[config.mk]
export PLATFORM = ihp-sg13g2
export DESIGN_NAME = neuron_accum_multi
export DESIGN_NICKNAME = d
export VERILOG_FILES = /design/src/rtl/neuron_accum_pkg.sv /design/src/rtl/neuron_accum_multi_lane.sv /design/src/rtl/neuron_accum_multi.sv
export SDC_FILE = /design/constraint.sdc
export NUM_CORES = 1
export LEC_CHECK = 0
export ABC_AREA = 1
export BUFFER_PORTS_ARGS = -buffer_cell sg13g2_buf_2
export CORE_AREA = 20 20 117 120
export DETAILED_ROUTE_END_ITERATION = 10
export DIE_AREA = 0 0 137 140
export PLACE_DENSITY = 0.76
export SLEW_MARGIN = 25
export SYNTH_ARGS = -nofsm -noshare
export SYNTH_HDL_FRONTEND = slang
export SYNTH_SLANG_ARGS = --single-unit
[constraint.sdc]
create_clock -name iCLK -period 1.3 [get_ports iCLK]
set_input_delay 0.065 -clock iCLK [delete_from_list [all_inputs] [get_ports iCLK]]
set_output_delay 0.065 -clock iCLK [all_outputs]
set_load 0.02 [all_outputs]
[src/rtl/neuron_accum_pkg.sv]
// Shared definitions for the multi-lane neuron accumulator: state
// encodings, width helpers and the bit positions of the input beat fields.
package neuron_accum_pkg;

   typedef enum logic {
      G_IDLE,
      G_ACC
   } g_state_t;

   typedef enum logic {
      O_EMPTY,
      O_FULL
   } o_state_t;

   // Width of the mode-dependent control field (sub plus optional shift).
   function automatic int sw_of(input bit rc);
      return rc ? 2 : 1;
   endfunction

   // Lane accumulator width: room for NA full terms plus one shift bit.
   function automatic int aw_of(input int na, input int wd);
      return $clog2(na) + wd + 1;
   endfunction

   // Input beat width: leap, last, control field and all lane weights.
   function automatic int dw_of(input bit rc, input int nb, input int wd);
      return 2 + sw_of(rc) + nb * wd;
   endfunction

   function automatic int idx_leap(input int dw);
      return dw - 1;
   endfunction

   function automatic int idx_last(input int dw);
      return dw - 2;
   endfunction

   function automatic int idx_sub(input int nb, input int wd);
      return nb * wd;
   endfunction

   function automatic int idx_shift(input int nb, input int wd);
      return nb * wd + 1;
   endfunction

endpackage

[src/rtl/neuron_accum_multi_lane.sv]
// One accumulator lane: adds or subtracts a zero-extended term each valid
// beat, wrapping or clamping on overflow, and clears when a group closes.
module accum_lane #(
   parameter int AW  = 5,
   parameter int WD  = 2,
   parameter int SAT = 0
) (
   input  logic          iCLK,
   input  logic          iRST,
   input  logic          init,
   input  logic          valid,
   input  logic          sub,
   input  logic [WD:0]   data,
   output logic [AW-1:0] acc,
   output logic          ovf
);

   logic [AW-1:0] acc_q;
   logic [AW-1:0] ext;
   logic [AW:0]   sum;
   logic [AW:0]   diff;

   assign ext = AW'(data);

   // Value of the lane after the current beat, with overflow detection.
   always_comb begin
      sum  = {1'b0, acc_q} + {1'b0, ext};
      diff = {1'b0, acc_q} - {1'b0, ext};
      acc  = acc_q;
      ovf  = 1'b0;
      if (valid) begin
         if (sub) begin
            ovf = diff[AW];
            acc = (diff[AW] && SAT != 0) ? '0 : diff[AW-1:0];
         end else begin
            ovf = sum[AW];
            acc = (sum[AW] && SAT != 0) ? '1 : sum[AW-1:0];
         end
      end
   end

   // Hold the running sum; a closing beat restarts the lane from zero.
   always_ff @(posedge iCLK) begin
      if (iRST || init)
         acc_q <= '0;
      else if (valid)
         acc_q <= acc;
   end

endmodule

[src/rtl/neuron_accum_multi.sv]
// Multi-lane neuron accumulator: sums weighted beats across NB lanes into
// groups closed by "last" markers or a leap beat, and presents each group
// result in a single-entry output register with valid/ready handshake.
module neuron_accum_multi
   import neuron_accum_pkg::*;
#(
   parameter int    NA   = 4,
   parameter int    NB   = 4,
   parameter int    WD   = 2,
   parameter int    NI   = 1,
   parameter string MODE = "rc",
   parameter int    SAT  = 0
) (
   input  logic                                     iCLK,
   input  logic                                     iRST,
   input  logic                                     iValid_AS,
   output logic                                     oReady_AS,
   input  logic [2+sw_of(MODE=="rc")+NB*WD-1:0]     iData_AS,
   output logic                                     oValid_BS,
   input  logic                                     iReady_BS,
   output logic [NB*aw_of(NA,WD)-1:0]               oData_BS,
   output logic                                     oLeap_BS,
   output logic                                     oOvf_BS
);

   localparam bit RC = (MODE == "rc");
   localparam int SW = sw_of(RC);
   localparam int AW = aw_of(NA, WD);
   localparam int DW = 2 + SW + NB * WD;
   localparam int LW = $clog2(NI + 1);
   localparam int TW = $clog2(NA + 2);
   localparam logic [LW-1:0] NI_L   = LW'(NI);
   localparam logic [TW-1:0] NA_L   = TW'(NA);
   localparam logic [TW-1:0] TMAX_L = TW'(NA + 1);

   g_state_t g_state, g_next;
   o_state_t o_state, o_next;

   logic          leap, last, sub, shift;
   logic          accept, add_beat, last_close, close, tcnt_ovf, ovf_next;
   logic [LW-1:0] lcnt, lcnt_inc;
   logic [TW-1:0] tcnt;
   logic          ovf_q;
   logic [NB*AW-1:0] lane_acc;
   logic [NB-1:0]    lane_ovf;

   assign leap = iData_AS[idx_leap(DW)];
   assign last = iData_AS[idx_last(DW)];
   assign sub  = iData_AS[idx_sub(NB, WD)];

   if (RC) begin : g_shift
      assign shift = iData_AS[idx_shift(NB, WD)];
   end else begin : g_noshift
      assign shift = 1'b0;
   end

   for (genvar gi = 0; gi < NB; gi++) begin : g_lane
      logic [WD-1:0] w;
      logic [WD:0]   term;
      assign w    = iData_AS[gi*WD +: WD];
      assign term = shift ? {w, 1'b0} : {1'b0, w};
      accum_lane #(.AW(AW), .WD(WD), .SAT(SAT)) u_lane (
         .iCLK  (iCLK),
         .iRST  (iRST),
         .init  (close),
         .valid (add_beat),
         .sub   (sub),
         .data  (term),
         .acc   (lane_acc[gi*AW +: AW]),
         .ovf   (lane_ovf[gi])
      );
   end

   assign oValid_BS = (o_state == O_FULL);
   assign oReady_AS = (o_state != O_FULL) || iReady_BS;

   // Beat acceptance, group-close decision and the group's running ovf flag.
   always_comb begin
      accept     = iValid_AS && oReady_AS;
      add_beat   = accept && !leap;
      lcnt_inc   = lcnt + LW'(1);
      last_close = add_beat && last && (lcnt_inc == NI_L);
      close      = accept && (leap || last_close);
      tcnt_ovf   = add_beat && (tcnt >= NA_L);
      ovf_next   = ovf_q || tcnt_ovf || (|lane_ovf);
   end

   // Next-state logic for the group and output state machines.
   always_comb begin
      g_next = g_state;
      o_next = o_state;
      if (accept)
         g_next = close ? G_IDLE : G_ACC;
      case (o_state)
         O_EMPTY: if (close) o_next = O_FULL;
         O_FULL:  if (!close && iReady_BS) o_next = O_EMPTY;
         default: o_next = O_EMPTY;
      endcase
   end

   // State registers for both machines.
   always_ff @(posedge iCLK) begin
      if (iRST) begin
         g_state <= G_IDLE;
         o_state <= O_EMPTY;
      end else begin
         g_state <= g_next;
         o_state <= o_next;
      end
   end

   // Per-group counters and flag; everything restarts when a group closes.
   always_ff @(posedge iCLK) begin
      if (iRST || close) begin
         lcnt  <= '0;
         tcnt  <= '0;
         ovf_q <= 1'b0;
      end else if (add_beat) begin
         if (last)
            lcnt <= lcnt_inc;
         if (tcnt != TMAX_L)
            tcnt <= tcnt + TW'(1);
         ovf_q <= ovf_next;
      end
   end

   // Output register captures the finished group, including the closing beat.
   always_ff @(posedge iCLK) begin
      if (iRST) begin
         oData_BS <= '0;
         oLeap_BS <= 1'b0;
         oOvf_BS  <= 1'b0;
      end else if (close) begin
         oData_BS <= lane_acc;
         oLeap_BS <= leap;
         oOvf_BS  <= ovf_next;
      end
   end

endmodule

[ihp-sg13g2_excerpts/config.mk]
# Some lines of ihp-sg13g2/config.mk
# The design's config.mk overrides what is set with ?=.
export DONT_USE_CELLS += \
sg13g2_lgcp_1 \
sg13g2_sighold \
sg13g2_slgcp_1 \
sg13g2_dfrbp_2
export CORE_MARGIN ?= 17.5
export PLACE_DENSITY ?= 0.65
export MIN_ROUTING_LAYER    ?= Metal2
export MAX_ROUTING_LAYER    ?= Metal5
[ihp-sg13g2_excerpts/tech.lef]
# Some lines of ihp-sg13g2/lef/sg13g2_tech.lef
LAYER Metal2
  TYPE ROUTING ;
  DIRECTION VERTICAL ;
  PITCH 0.48 ;
  WIDTH 0.20 ;
END Metal2
LAYER Metal3
  TYPE ROUTING ;
  DIRECTION HORIZONTAL ;
  PITCH 0.42 ;
  WIDTH 0.20 ;
END Metal3
LAYER Metal4
  TYPE ROUTING ;
  DIRECTION VERTICAL ;
  PITCH 0.48 ;
  WIDTH 0.20 ;
END Metal4
LAYER Metal5
  TYPE ROUTING ;
  DIRECTION HORIZONTAL ;
  PITCH 0.42 ;
  WIDTH 0.20 ;
END Metal5
# Some lines of ihp-sg13g2/lef/sg13g2_stdcell.lef
SITE CoreSite
  CLASS CORE ;
  SIZE 0.48 BY 3.78 ;
END CoreSite
[ihp-sg13g2_excerpts/setRC.tcl]
# Some lines of ihp-sg13g2/setRC.tcl
# kohm/um and pF/um, for estimates until the routed wires are extracted.
set_layer_rc -layer Metal2 -resistance 2.53519E-03 -capacitance 1.69121E-04
set_layer_rc -layer Metal3 -resistance 1.54329E-03 -capacitance 1.82832E-04
set_layer_rc -layer Metal4 -resistance 6.31424E-04 -capacitance 1.66454E-04
set_layer_rc -layer Metal5 -resistance 6.84051E-04 -capacitance 8.57431E-05
set_wire_rc -signal -resistance 2.07259E-03 -capacitance 1.73072E-04
set_wire_rc -clock -resistance 2.48603E-03 -capacitance 1.44812E-04
[ihp-sg13g2_excerpts/cells.lib]
/* Parts of the Liberty data used for synthesis and timing (excerpt, values as in the source).
   Cells: for some kinds of gate, the type with the most total area after synthesis of run 1. It
   also covers part of the worst setup path after layout of run 1. Delay tables are given for some
   arcs of that path, cut to the rows and columns near its slews and loads. Of an arc's conditions,
   only those that set its delay on the path are kept. The other tables are samples, cut to their
   first index points. Other cells, attributes and tables are omitted. */
/* ihp-sg13g2/lib/sg13g2_stdcell_typ_1p20V_25C.lib */
library (sg13g2_stdcell_typ_1p20V_25C) {
  delay_model : table_lookup;
  capacitive_load_unit (1,pf);
  leakage_power_unit : "1pW";
  time_unit : "1ns";
  voltage_unit : "1V";
  nom_temperature : 25;
  nom_voltage : 1.2;
  operating_conditions (sg13g2_stdcell_typ_1p20V_25C) {
    process : 1;
    temperature : 25;
    voltage : 1.2;
  }
  lu_table_template (TIMING_DELAY_7x7ds1) {
    variable_1 : input_net_transition;
    variable_2 : total_output_net_capacitance;
  }
  power_lut_template (passive_POWER_7x1ds1) {
    variable_1 : input_transition_time;
  }
  cell (sg13g2_dfrbpq_1) {
    area : 48.9888;
    cell_leakage_power : 510.516;
    pin (Q) {
      direction : "output";
      function : "IQ";
    }
    pin (CLK) {
      direction : "input";
      capacitance : 0.00276968;
      internal_power () {
        rise_power (passive_POWER_7x1ds1) {
          index_1 ("0.0186, 0.0966, 0.174");
          values ( \
            "0.0110468, 0.0106605, 0.0106869" \
          );
        }
      }
    }
    pin (D) {
      direction : "input";
      capacitance : 0.00141962;
    }
    pin (RESET_B) {
      direction : "input";
      capacitance : 0.00508666;
    }
    ff (IQ,IQN) {
      clear : "RESET_B'";
      clocked_on : "CLK";
      next_state : "D";
    }
  }
  cell (sg13g2_dfrbpq_2) {
    area : 50.8032;
    pin (Q) {
      direction : "output";
      function : "IQ";
      timing () {
        related_pin : "CLK";
        timing_sense : non_unate;
        timing_type : rising_edge;
        cell_fall (TIMING_DELAY_7x7ds1) {
          index_1 ("0.0186, 0.0966, 0.174");
          index_2 ("0.001, 0.0468, 0.078");
          values ( \
            "0.166796, 0.229169, 0.264228", \
            "0.204373, 0.266674, 0.301771", \
            "0.229688, 0.291984, 0.327085" \
          );
        }
      }
    }
    pin (CLK) {
      direction : "input";
      capacitance : 0.00277906;
    }
    pin (D) {
      direction : "input";
      capacitance : 0.00142328;
    }
    pin (RESET_B) {
      direction : "input";
      capacitance : 0.00513072;
    }
    ff (IQ,IQN) {
      clear : "RESET_B'";
      clocked_on : "CLK";
      next_state : "D";
    }
  }
  cell (sg13g2_nand2_1) {
    area : 7.2576;
    cell_leakage_power : 81.2456;
    pin (Y) {
      direction : "output";
      function : "!(A*B)";
      timing () {
        related_pin : "A";
        timing_sense : negative_unate;
        timing_type : combinational;
        cell_rise (TIMING_DELAY_7x7ds1) {
          index_1 ("0.0186, 0.0966");
          index_2 ("0.001, 0.0234");
          values ( \
            "0.022718, 0.0868603", \
            "0.0437056, 0.129513" \
          );
        }
      }
    }
    pin (A) {
      direction : "input";
      capacitance : 0.00288593;
    }
    pin (B) {
      direction : "input";
      capacitance : 0.00297812;
    }
  }
  cell (sg13g2_nor2_1) {
    area : 7.2576;
    cell_leakage_power : 82.9235;
    pin (Y) {
      direction : "output";
      function : "!(A+B)";
    }
    pin (A) {
      direction : "input";
      capacitance : 0.00304068;
    }
    pin (B) {
      direction : "input";
      capacitance : 0.00291906;
    }
  }
  cell (sg13g2_nor2b_1) {
    area : 9.072;
    pin (Y) {
      direction : "output";
      function : "!(A+!B_N)";
      timing () {
        related_pin : "B_N";
        timing_sense : positive_unate;
        timing_type : combinational;
        cell_fall (TIMING_DELAY_7x7ds1) {
          index_1 ("0.0186, 0.0966, 0.174");
          index_2 ("0.001, 0.0234");
          values ( \
            "0.0589287, 0.112919", \
            "0.0923238, 0.147495", \
            "0.113054, 0.169206" \
          );
        }
      }
    }
    pin (A) {
      direction : "input";
      capacitance : 0.00292348;
    }
    pin (B_N) {
      direction : "input";
      capacitance : 0.00226593;
    }
  }
  cell (sg13g2_o21ai_1) {
    area : 9.072;
    cell_leakage_power : 126.64;
    pin (Y) {
      direction : "output";
      function : "!((A1+A2)*B1)";
      timing () {
        related_pin : "B1";
        timing_sense : negative_unate;
        timing_type : combinational;
        when : "(!A1 * A2)";
        cell_fall (TIMING_DELAY_7x7ds1) {
          index_1 ("0.0186, 0.0966, 0.174");
          index_2 ("0.001, 0.0234");
          values ( \
            "0.0305325, 0.125421", \
            "0.0513187, 0.164905", \
            "0.0623565, 0.198658" \
          );
        }
      }
    }
    pin (A1) {
      direction : "input";
      capacitance : 0.00337155;
    }
    pin (A2) {
      direction : "input";
      capacitance : 0.0033406;
    }
    pin (B1) {
      direction : "input";
      capacitance : 0.00320963;
    }
  }
}
# Cells and area after synthesis of run 1, for the excerpt's cell types
[synth_cell_usage]
columns = ["cell_type", "n", "total_area_um2"]
rows = [
  ["dfrbpq_1", 48, 2351.5],
  ["nand2_1", 74, 537.1],
  ["nor2_1", 42, 304.8],
  ["o21ai_1", 33, 299.4],
  ["nor2b_1", 3, 27.2],
  ["types not in the excerpt (23)", 174, 1748.9],
  ["total", 374, 5268.9],
]

# Cell delays on the worst setup path of the routed design of run 1
# Extracted parasitics: loads include the wires, and delays are computed at the effective capacitance, not at the whole load.
[layout_launch]
path_type = "register to register"
launch_clk_at_ns = 0.2196
[layout_arcs]
columns = ["cell_type", "arc", "edge_in_out", "input_wire_delay_ns", "in_slew_ns", "fanout", "load_cap_pF", "arc_delay_ns", "t_out_ns"]
rows = [
  ["dfrbpq_2", "CLK to Q", "rise to fall", 0.0000, 0.0417, 3, 0.0216, 0.2057, 0.4254],
  ["inv_1", "A to Y", "fall to rise", 0.0005, 0.0458, 2, 0.0070, 0.0468, 0.4726],
  ["nand3_1", "A to Y", "rise to fall", 0.0000, 0.0402, 2, 0.0077, 0.0928, 0.5655],
  ["buf_1", "A to X", "fall to fall", 0.0001, 0.0869, 1, 0.0063, 0.0946, 0.6602],
  ["nand2b_1", "B to Y", "fall to rise", 0.0001, 0.0305, 2, 0.0073, 0.0489, 0.7091],
  ["nand2_1", "A to Y", "rise to fall", 0.0000, 0.0442, 1, 0.0046, 0.0539, 0.7631],
  ["nand2_1", "A to Y", "fall to rise", 0.0000, 0.0417, 1, 0.0052, 0.0420, 0.8051],
  ["o21ai_1", "B1 to Y", "rise to fall", 0.0000, 0.0457, 2, 0.0083, 0.0707, 0.8759],
  ["nor2b_1", "B_N to Y", "fall to fall", 0.0001, 0.0675, 1, 0.0040, 0.0872, 0.9632],
  ["nor2_1", "A to Y", "fall to rise", 0.0000, 0.0274, 1, 0.0080, 0.0859, 1.0491],
  ["nand2_2", "B to Y", "rise to fall", 0.0001, 0.0854, 1, 0.0068, 0.0680, 1.1172],
  ["nand2_2", "B to Y", "fall to rise", 0.0000, 0.0432, 1, 0.0074, 0.0422, 1.1595],
  ["nand2_2", "A to Y", "rise to fall", 0.0000, 0.0323, 1, 0.0065, 0.0440, 1.2035],
  ["nand2_2", "A to Y", "fall to rise", 0.0001, 0.0378, 2, 0.0126, 0.0433, 1.2469],
  ["nand2_2", "A to Y", "rise to fall", 0.0001, 0.0459, 1, 0.0067, 0.0485, 1.2955],
  ["nand2_2", "A to Y", "fall to rise", 0.0001, 0.0362, 1, 0.0064, 0.0330, 1.3286],
  ["nand2_2", "A to Y", "rise to fall", 0.0000, 0.0338, 1, 0.0024, 0.0350, 1.3636],
]
[layout_capture]
t_arrival_ns = 1.3636
required_ns = 1.4115
slack_ns = 0.0479

==> impl_metrics.tcl, run 1 <==
set metrics [dict create \
    core_region_area_um2 9117 \
    synth_top_area_frac 0.4463 \
    clock_sinks 48 \
    ys_top_cells_by_area "dfrbpq_1 (45%), nand2_1 (10%), nand2_2 (6.4%)" \
    area_delta_synth_final_pct 19.25 \
    p_per_area_nw_per_um2 482.1 \
    power_leakage_nw 204.2 \
    taps 0 \
    critical_path_class "reg -> reg" \
    ys_seq_area_frac 0.4463 \
    layout-drive-gt1-share 0.2100 \
    antenna_found_initial 0 \
    setup_viol 0 \
    finClkSkew_ns 0.008723 \
    clock-root-buffer "buf_4" \
    antenna_left 0 \
    grt_pass1_vias 2550 \
    grt_overflow 0 \
    path_max_fanout 3 \
    vdd_ir_drop_max_mv 4.360 \
    fin_util 0.6892 \
    stdcell_count 500 \
    hold_path.class "in -> reg" \
    placed_cells 488 \
    fmax_mhz 798.7 \
    startpoint_type "flop" \
    antennaDiodeCount 0 \
    final_net_count 518 \
    routedWlPerCell_um 18.42 \
    pwr-share-seq 0.687 \
    cp.required_ns 1.41 \
    synthTopCellsByCount "nand2_1 (74), dfrbpq_1 (48), nor2_1 (42)" \
    arrival_ns 1.36 \
    grt_pass1_wl_um 14950 \
    die_h_um 140 \
    syn_avg_cell_area_um2 14.09 \
    min_from "iData_AS[10]" \
    route.detailed.drc 0 \
    cts_made_buffers 9 \
    pwr-share-comb 0.128 \
    p_int_mw 2.463 \
    dieArea_um2 19180 \
    ys_ff_latch 48 \
    setup.worst_path.start "g_lane[1].u_lane.acc_q[1]" \
    drv_fanout 0 \
    crit_path_end_kind "flop" \
    maxSlewHeadroom 0.9209 \
    netSwitchingFraction 0.1868 \
    gp_congestion 0.4870 \
    vias 2529 \
    drtIter0Drc 128 \
    grt_start_max_net_pins 9 \
    period_needed_ns 1.252 \
    clockPowerShare 0.185 \
    ys_warn_count 1 \
    cap_violations 0 \
    syn_inst 374 \
    grt_usage 0.06807 \
    post-synth-top-area-cell "dfrbpq_1" \
    cts_max_level 3 \
    slew_viol_final 0 \
    synth_ff_type "dfrbpq_1" \
    finalCritPeriodShare 0.9631 \
    io_buffers 39 \
    rsz0062_at_grt "yes" \
    drt_first_pass_iters 4 \
    syn_area_um2 5269 \
    ios 40 \
    worst_pin_slew_ns 0.1983 \
    hpwl_um 7510 \
    p_sw_mw 0.5660 \
    reg2reg_from "g_lane[1].u_lane.acc_q[1]" \
    synth_cell_types 28 \
    hold_ws_ns 0.04877 \
    die_w_um 137 \
    yosys.cell_count.top_type "nand2_1" \
    status "finished, final reports clean" \
    hold_viol 0 \
    clk_latency_ns 0.23 \
    clockBufferDepth 2 \
    initial_core_util 0.5779 \
    cts_tree "done" \
    clk_pin_slew_ns 0.05 \
    vias_per_cell 5.058 \
    wirelength_um 9210 \
    placementRows 25 \
]
-- metrics by stage --
stage / total power, mW / worst slack (ns) / setup TNS [ns] / instance area [µm²]
3_5_place_dp: 2.485 / -0.08625 / -0.1725 / 6105
6_report: 3.029 / 0.04791 / 0 / 6283
4_1_cts: 3.046 / 0.03152 / 0 / 6252
2_1_floorplan: 2.374 / 0.1307 / 0 / 5610
5_1_grt: 3.153 / -0.03987 / -0.05588 / 6283
3_3_place_gp: 2.475 / -0.01615 / -0.01615 / 6105
-- worst paths after layout --
| check | to | slack, ns | depth (start not counted) |
|---|---|---|---|
| worst max register to register | oOvf_BS | 0.05 | 16 |
| worst max-delay path | oOvf_BS | 0.05 | 16 |
| worst min-delay path | lcnt | 0.05 | 3 |
| worst min register to register | oData_BS[13] | 0.29 | 2 |
-- critical path: stages (launching register included) --
cell	delay [ns]
dfrbpq_2	0.21
inv_1	0.05
nand3_1	0.09
buf_1	0.09
nand2b_1	0.05
nand2_1	0.05
nand2_1	0.04
o21ai_1	0.07
nor2b_1	0.09
nor2_1	0.09
nand2_2	0.07
nand2_2	0.04
nand2_2	0.04
nand2_2	0.04
nand2_2	0.05
nand2_2	0.03
nand2_2	0.03
-- flip-flops by register name, indices dropped and copies added, names as in the netlist --
name and cells:
tcnt 3, ovf_q 1, oData_BS 20, oOvf_BS 1, oLeap_BS 1, oValid_BS 1
g_lane.u_lane.acc_q 20, lcnt 1
-- metal layers --
metal   wire length (µm)  vias to the layer above  global-route usage  share of wire
Metal5                 0                        -                   0              0
Metal4               238                        0           0.0007389          0.026
Metal1                 -                     1427                   -              -
Metal3              3719                       47              0.1021           0.40
Metal2              5251                     1055              0.1803           0.57
-- cells in the final DEF, fill, tap and decap left out, types with 18 or more instances in the layout --
master,instances
nand2_1,73
tiehi,48
buf_2,46
dfrbpq_1,45
nor2_1,42
buf_1,36
o21ai_1,33
nand2_2,32
inv_1,28
a21oi_1,24
nand3_1,18
-- what timing repair did --
action | in CTS | in global routing
hold endpoints to repair | 1 | 0
setup buffers | 0 | 2
resized for setup | 0 | 8
hold buffers | 1 | 0
endpoints found under the setup margin | 0 | 14
-- layout make-up --
type                    count  area, µm²
fillers                   475       2834
multi-input cells         279       2520
flip-flops and latches     48       2357
repair buffers             84      718.5
tie cells                  48      348.4
inverters                  32      208.7
clock buffers               9      130.6
-- cell families after synthesis --
logic type,Yosys count,synth area share
xor gates and xnor gates,16,0.04408
DFF,48,0.4463
other,1,0.001377
and+or+nand+nor,199,0.3192
AOI/OAI and AO/OA,64,0.1143
buffers and inverters,46,0.07473
-- power groups by stage --
stage / logic (mW) / clock network (mW) / registers [mW]
finish: 0.389 / 0.560 / 2.08
global route: 0.437 / 0.635 / 2.08
CTS: 0.384 / 0.585 / 2.08
detailed placement: 0.380 / 0 / 2.11
global placement: 0.371 / 0 / 2.10
floorplan: 0.259 / 0 / 2.11
No activity file was read; power rests on OpenSTA's default activity.
==> inputs of run 2 (changes only) <==
--- a/config.mk
+++ b/config.mk
@@ -7,10 +7,10 @@
 export LEC_CHECK = 0
 export ABC_AREA = 1
 export BUFFER_PORTS_ARGS = -buffer_cell sg13g2_buf_2
-export CORE_AREA = 20 20 117 120
+export CORE_AREA = 20 20 124 127
 export DETAILED_ROUTE_END_ITERATION = 10
-export DIE_AREA = 0 0 137 140
-export PLACE_DENSITY = 0.76
+export DIE_AREA = 0 0 144 147
+export PLACE_DENSITY = 0.67
 export SLEW_MARGIN = 25
 export SYNTH_ARGS = -nofsm -noshare
 export SYNTH_HDL_FRONTEND = slang
==> impl_metrics.tcl, run 2 (synthesized netlist as in run 1, its figures left out) <==
set metrics [dict create \
    hpwl_um 7336 \
    grt_use_metal3 0.09602 \
    path_max_fanout 3 \
    power.total_mw 3.041 \
    clock-root-buffer "buf_4" \
    grt_use_metal4 0.0006642 \
    status "finished, final reports clean" \
    startpoint_type "flop" \
    clockBufferDepth 2 \
    vdd_ir_drop_max_mv 8.516 \
    antenna_left 0 \
    drv_fanout 0 \
    dieArea_um2 21170 \
    grt_most_used_layer "Metal2" \
    gp_congestion 0.4909 \
    clk_latency_ns 0.23 \
    grt_overflow 0 \
    cts_made_buffers 9 \
    hold_viol 0 \
    finalCritPeriodShare 0.9365 \
    crit_path_end_kind "flop" \
    die_w_um 144 \
    clk_pin_slew_ns 0.05 \
    antennaDiodeCount 0 \
    wirelength_um 9079 \
    cp.required_ns 1.40 \
    area_delta_synth_final_pct 20.04 \
    p_per_area_nw_per_um2 480.8 \
    grt_pass1_wl_um 15190 \
    vias_per_cell 5.082 \
    drt_first_pass_iters 4 \
    cts_max_level 3 \
    finClkSkew_ns 0.006993 \
    clock_sinks 48 \
    cap_violations 0 \
    rsz0062_at_grt "yes" \
    route.detailed.drc 0 \
    dpl-instance-area_um2 6111 \
    layout_commonest_cell "nand2_1" \
    worst_pin_slew_ns 0.1709 \
    fmax_mhz 821.4 \
    final_net_count 517 \
    die_h_um 147 \
    placementRows 27 \
    maxSlewHeadroom 0.9319 \
    final_cell_mix "nand2_1 (69), tiehi (48), buf_2 (48)" \
    grt_pass1_vias 2579 \
    taps 0 \
    cts_tree "done" \
    drtIter0Drc 122 \
    arrival_ns 1.32 \
    grt_usage 0.06207 \
    io_buffers 39 \
    initial_core_util 0.4979 \
    setup_viol 0 \
    metal2_usage 0.1603 \
    antenna_found_initial 0 \
    rrSetupSlack_ns 0.08 \
    hold_path.class "in -> reg" \
    design_area_um2 6325 \
    routedWlPerCell_um 18.19 \
    slew_viol_final 0 \
    power_leakage_nw 293.4 \
    ios 40 \
    reg.largest.list "g_lane.u_lane.acc_q x20, oData_BS x20, tcnt x3" \
    core_region_area_um2 10580 \
    layout-drive-gt1-share 0.2425 \
    critical_path_class "reg -> reg" \
    vias 2536 \
    period_needed_ns 1.217 \
    grt_start_max_net_pins 9 \
]
-- run 2: changes by cell type in the layout (fill, tap and decap cells not counted), moves of 2 or more --
cell,change
nor2_1,-3
dfrbpq_1,-4
dfrbpq_2,+4
nor2_2,+3
buf_2,+2
buf_1,-4
nand2_1,-4
nand2_2,+4
-- run 2: layout make-up --
class                      count  area [µm²]
clock buffer                   9       130.6
sequential                    48        2364
inverter                      32       210.5
fill                         595        4257
multi-input combinational    279        2549
tie                           48       348.4
timing repair buffer          83       722.1
-- run 2: power breakdown --
part,total [mW],internal (mW),switching [mW]
sequential,2.08,2.06,0.0202
combinational,0.397,0.155,0.242
clock,0.564,0.255,0.309
-- run 2: repair_timing --
action / CTS / global route
setup buffers: 0 / 2
setup endpoints to repair: 0 / 17
gates resized for setup: 0 / 20
hold buffers: 1 / 0
hold endpoints to repair: 1 / 0
-- run 2: path summary, 6_finish.rpt --
| check | start | endpoint | cells after the start |
|---|---|---|---|
| worst min register to register | oData_BS[14] | oData_BS[14] | 2 |
| worst min-delay path | iData_AS[10] | lcnt | 3 |
| worst max register to register | g_lane[0].u_lane.acc_q[0] | oData_BS[4] | 11 |
| worst max-delay path | g_lane[0].u_lane.acc_q[0] | oData_BS[4] | 11 |
-- run 2: through the flow --
| step | setup WS [ns] | std cells | utilization | hold WS, ns | setup TNS, ns |
|---|---|---|---|---|---|
| 2_1_floorplan | 0.1307 | 421 | - | 0.1177 | 0 |
| 3_3_place_gp | -0.04063 | 487 | 0.5775 | 0.2087 | -0.04313 |
| 3_5_place_dp | -0.05115 | 487 | 0.5775 | 0.2164 | -0.1010 |
| 4_1_cts | 0.06659 | 497 | 0.5914 | 0.03587 | 0 |
| 5_1_grt | -0.04711 | 499 | 0.5977 | 0.02417 | -0.05691 |
| 6_report | 0.08257 | 499 | 0.5977 | 0.05636 | 0 |
-- run 2: routing by layer --
metal / vias to the layer above / wire [µm]
Metal1: 1430 / -
Metal2: 1077 / 5038
Metal3: 29 / 3866
Metal4: 0 / 175
Metal5: - / 0
-- run 2: worst max-delay path: stages, from the launching register on --
cell	delay, ns
dfrbpq_2	0.20
nand3_1	0.10
nand2b_1	0.13
nand2_1	0.05
nand2_1	0.05
o21ai_1	0.06
buf_1	0.11
nand2_2	0.06
a21oi_2	0.07
nand2_2	0.05
xor2_1	0.11
o21ai_1	0.10
==> inputs of run 3 (changes only) <==
--- a/config.mk
+++ b/config.mk
@@ -7,10 +7,10 @@
 export LEC_CHECK = 0
 export ABC_AREA = 1
 export BUFFER_PORTS_ARGS = -buffer_cell sg13g2_buf_2
-export CORE_AREA = 20 20 124 127
+export CORE_AREA = 20 20 119 122
 export DETAILED_ROUTE_END_ITERATION = 10
-export DIE_AREA = 0 0 144 147
-export PLACE_DENSITY = 0.67
+export DIE_AREA = 0 0 139 142
+export PLACE_DENSITY = 0.73
 export SLEW_MARGIN = 25
 export SYNTH_ARGS = -nofsm -noshare
 export SYNTH_HDL_FRONTEND = slang
==> impl_metrics.tcl, run 3 (synthesized netlist as in run 1, its figures left out) <==
set metrics [dict create \
    hold_path.class "in -> reg" \
    slew_viol_final 0 \
    wirelength_um 9494 \
    power_leakage_nw 232.1 \
    grt_overflow 0 \
    die_h_um 142 \
    cap_violations 0 \
    layout-drive-gt1-share 0.2390 \
    drt_first_pass_iters 4 \
    rsz0062_at_grt "yes" \
    finClkSkew_ns 0.01048 \
    drv_fanout 0 \
    vdd_ir_drop_max_mv 4.605 \
    maxSlewHeadroom 0.9342 \
    grt_start_max_net_pins 9 \
    routedWlPerCell_um 19.06 \
    drtIter0Drc 155 \
    clock-root-buffer "buf_4" \
    dieArea_um2 19740 \
    critPathMostFrequentCell "nand2_2" \
    cts_max_level 3 \
    hold_ws_ns 0.05023 \
    clk_latency_ns 0.23 \
    vias 2586 \
    die_w_um 139 \
    hpwl_um 7569 \
    multi_input_area_um2 2551 \
    path_cells "inv_1, nand3_1, buf_1, nand2b_1, nand2_2, nand2_2, o21ai_1, nand2_2, nor2_2, nor2_2, nand2_2, nand2_2, nand2_2, nand2_2, nand2_2, nand2_2, nand2_2" \
    status "finished, final reports clean" \
    cts_tree "done" \
    arrival_ns 1.36 \
    gp_congestion 0.4739 \
    area_delta_synth_final_pct 19.77 \
    antennaDiodeCount 0 \
    critical_path_class "reg -> reg" \
    antenna_found_initial 0 \
    clock_sinks 48 \
    finalCritPeriodShare 0.9552 \
    antenna_left 0 \
    placementRows 26 \
    io_buffers 39 \
    fillers 542 \
    worst_pin_slew_ns 0.1650 \
    cp.required_ns 1.42 \
    clk_pin_slew_ns 0.05 \
    period_needed_ns 1.242 \
    startpoint_type "flop" \
    grt_pass1_vias 2603 \
    core_region_area_um2 9671 \
    cp_slowest_stage_delay_ns 0.20 \
    ios 40 \
    path_max_fanout 3 \
    power.total_mw 3.047 \
    crit_path_end_kind "flop" \
    reg.largest.list "g_lane.u_lane.acc_q x20, oData_BS x20, tcnt x3" \
    route.detailed.drc 0 \
    fin_util 0.6525 \
    final_cell_mix "nand2_1 (70), buf_2 (50), tiehi (48)" \
    grt_pass1_wl_um 15380 \
    regArea_um2 2361 \
    setup_viol 0 \
    layout_commonest_cell "nand2_1" \
    finalSetupTns_ns 0 \
    initial_core_util 0.5448 \
    final_net_count 516 \
    cts_made_buffers 9 \
    worst_path_max_delay_cell "dfrbpq_2" \
    p_per_area_nw_per_um2 482.8 \
    clockBufferDepth 2 \
    grt_usage 0.06858 \
    fmax_mhz 805.3 \
    hold_viol 0 \
    vias_per_cell 5.193 \
    taps 0 \
]
==> run 3: layer usage <==
layer | vias up | global-route usage | wire length (µm)
Metal1 | 1429 | - | -
Metal2 | 1095 | 0.1882 | 5500
Metal3 | 60 | 0.09868 | 3766
Metal4 | 2 | 0 | 225
Metal5 | - | 0 | 1
==> run 3: path summary, 6_finish.rpt <==
path,start,endpoint,slack (ns),depth (start not counted)
worst max-delay path,g_lane[2].u_lane.acc_q[1],oOvf_BS,0.06,17
worst min-delay path,iData_AS[10],lcnt,0.05,3
worst max register to register,g_lane[2].u_lane.acc_q[1],oOvf_BS,0.06,17
worst min register to register,oData_BS[14],oData_BS[14],0.29,2
==> run 3: what timing repair did <==
item	in CTS	in global routing
setup buffers	0	4
hold endpoints to repair	1	0
setup endpoints to repair	0	23
hold buffers	1	0
resized for setup	0	17
==> run 3: report_power, final <==
part           internal, mW  switching, mW
Combinational         0.152          0.247
Sequential             2.06         0.0197
Clock                 0.255          0.315
Total                  2.47          0.581
==> run 3: area by class of cell <==
type,count,area share
tie cells,48,0.05520
repair buffers,82,0.1127
multi-input cells,279,0.4043
clock buffers,9,0.02070
flip-flops and latches,48,0.3741
inverters,32,0.03306
==> run 3: worst max-delay path, delay by kind of cell (launching register included) <==
kind,cells,cell delay [ns]
simple gates,14,0.67
compound gates,1,0.08
flops,1,0.20
buf+inv,2,0.16
==> run 3: through the flow <==
| step | setup WS (ns) | cells | cell area [µm²] |
|---|---|---|---|
| final | 0.05824 | 498 | 6310 |
| after global routing | -0.04128 | 498 | 6310 |
| after CTS | 0.02896 | 494 | 6232 |
| after detailed placement | -0.07552 | 484 | 6086 |
| after global placement | -0.04497 | 484 | 6086 |
| after floorplan | 0.1307 | 421 | 5610 |
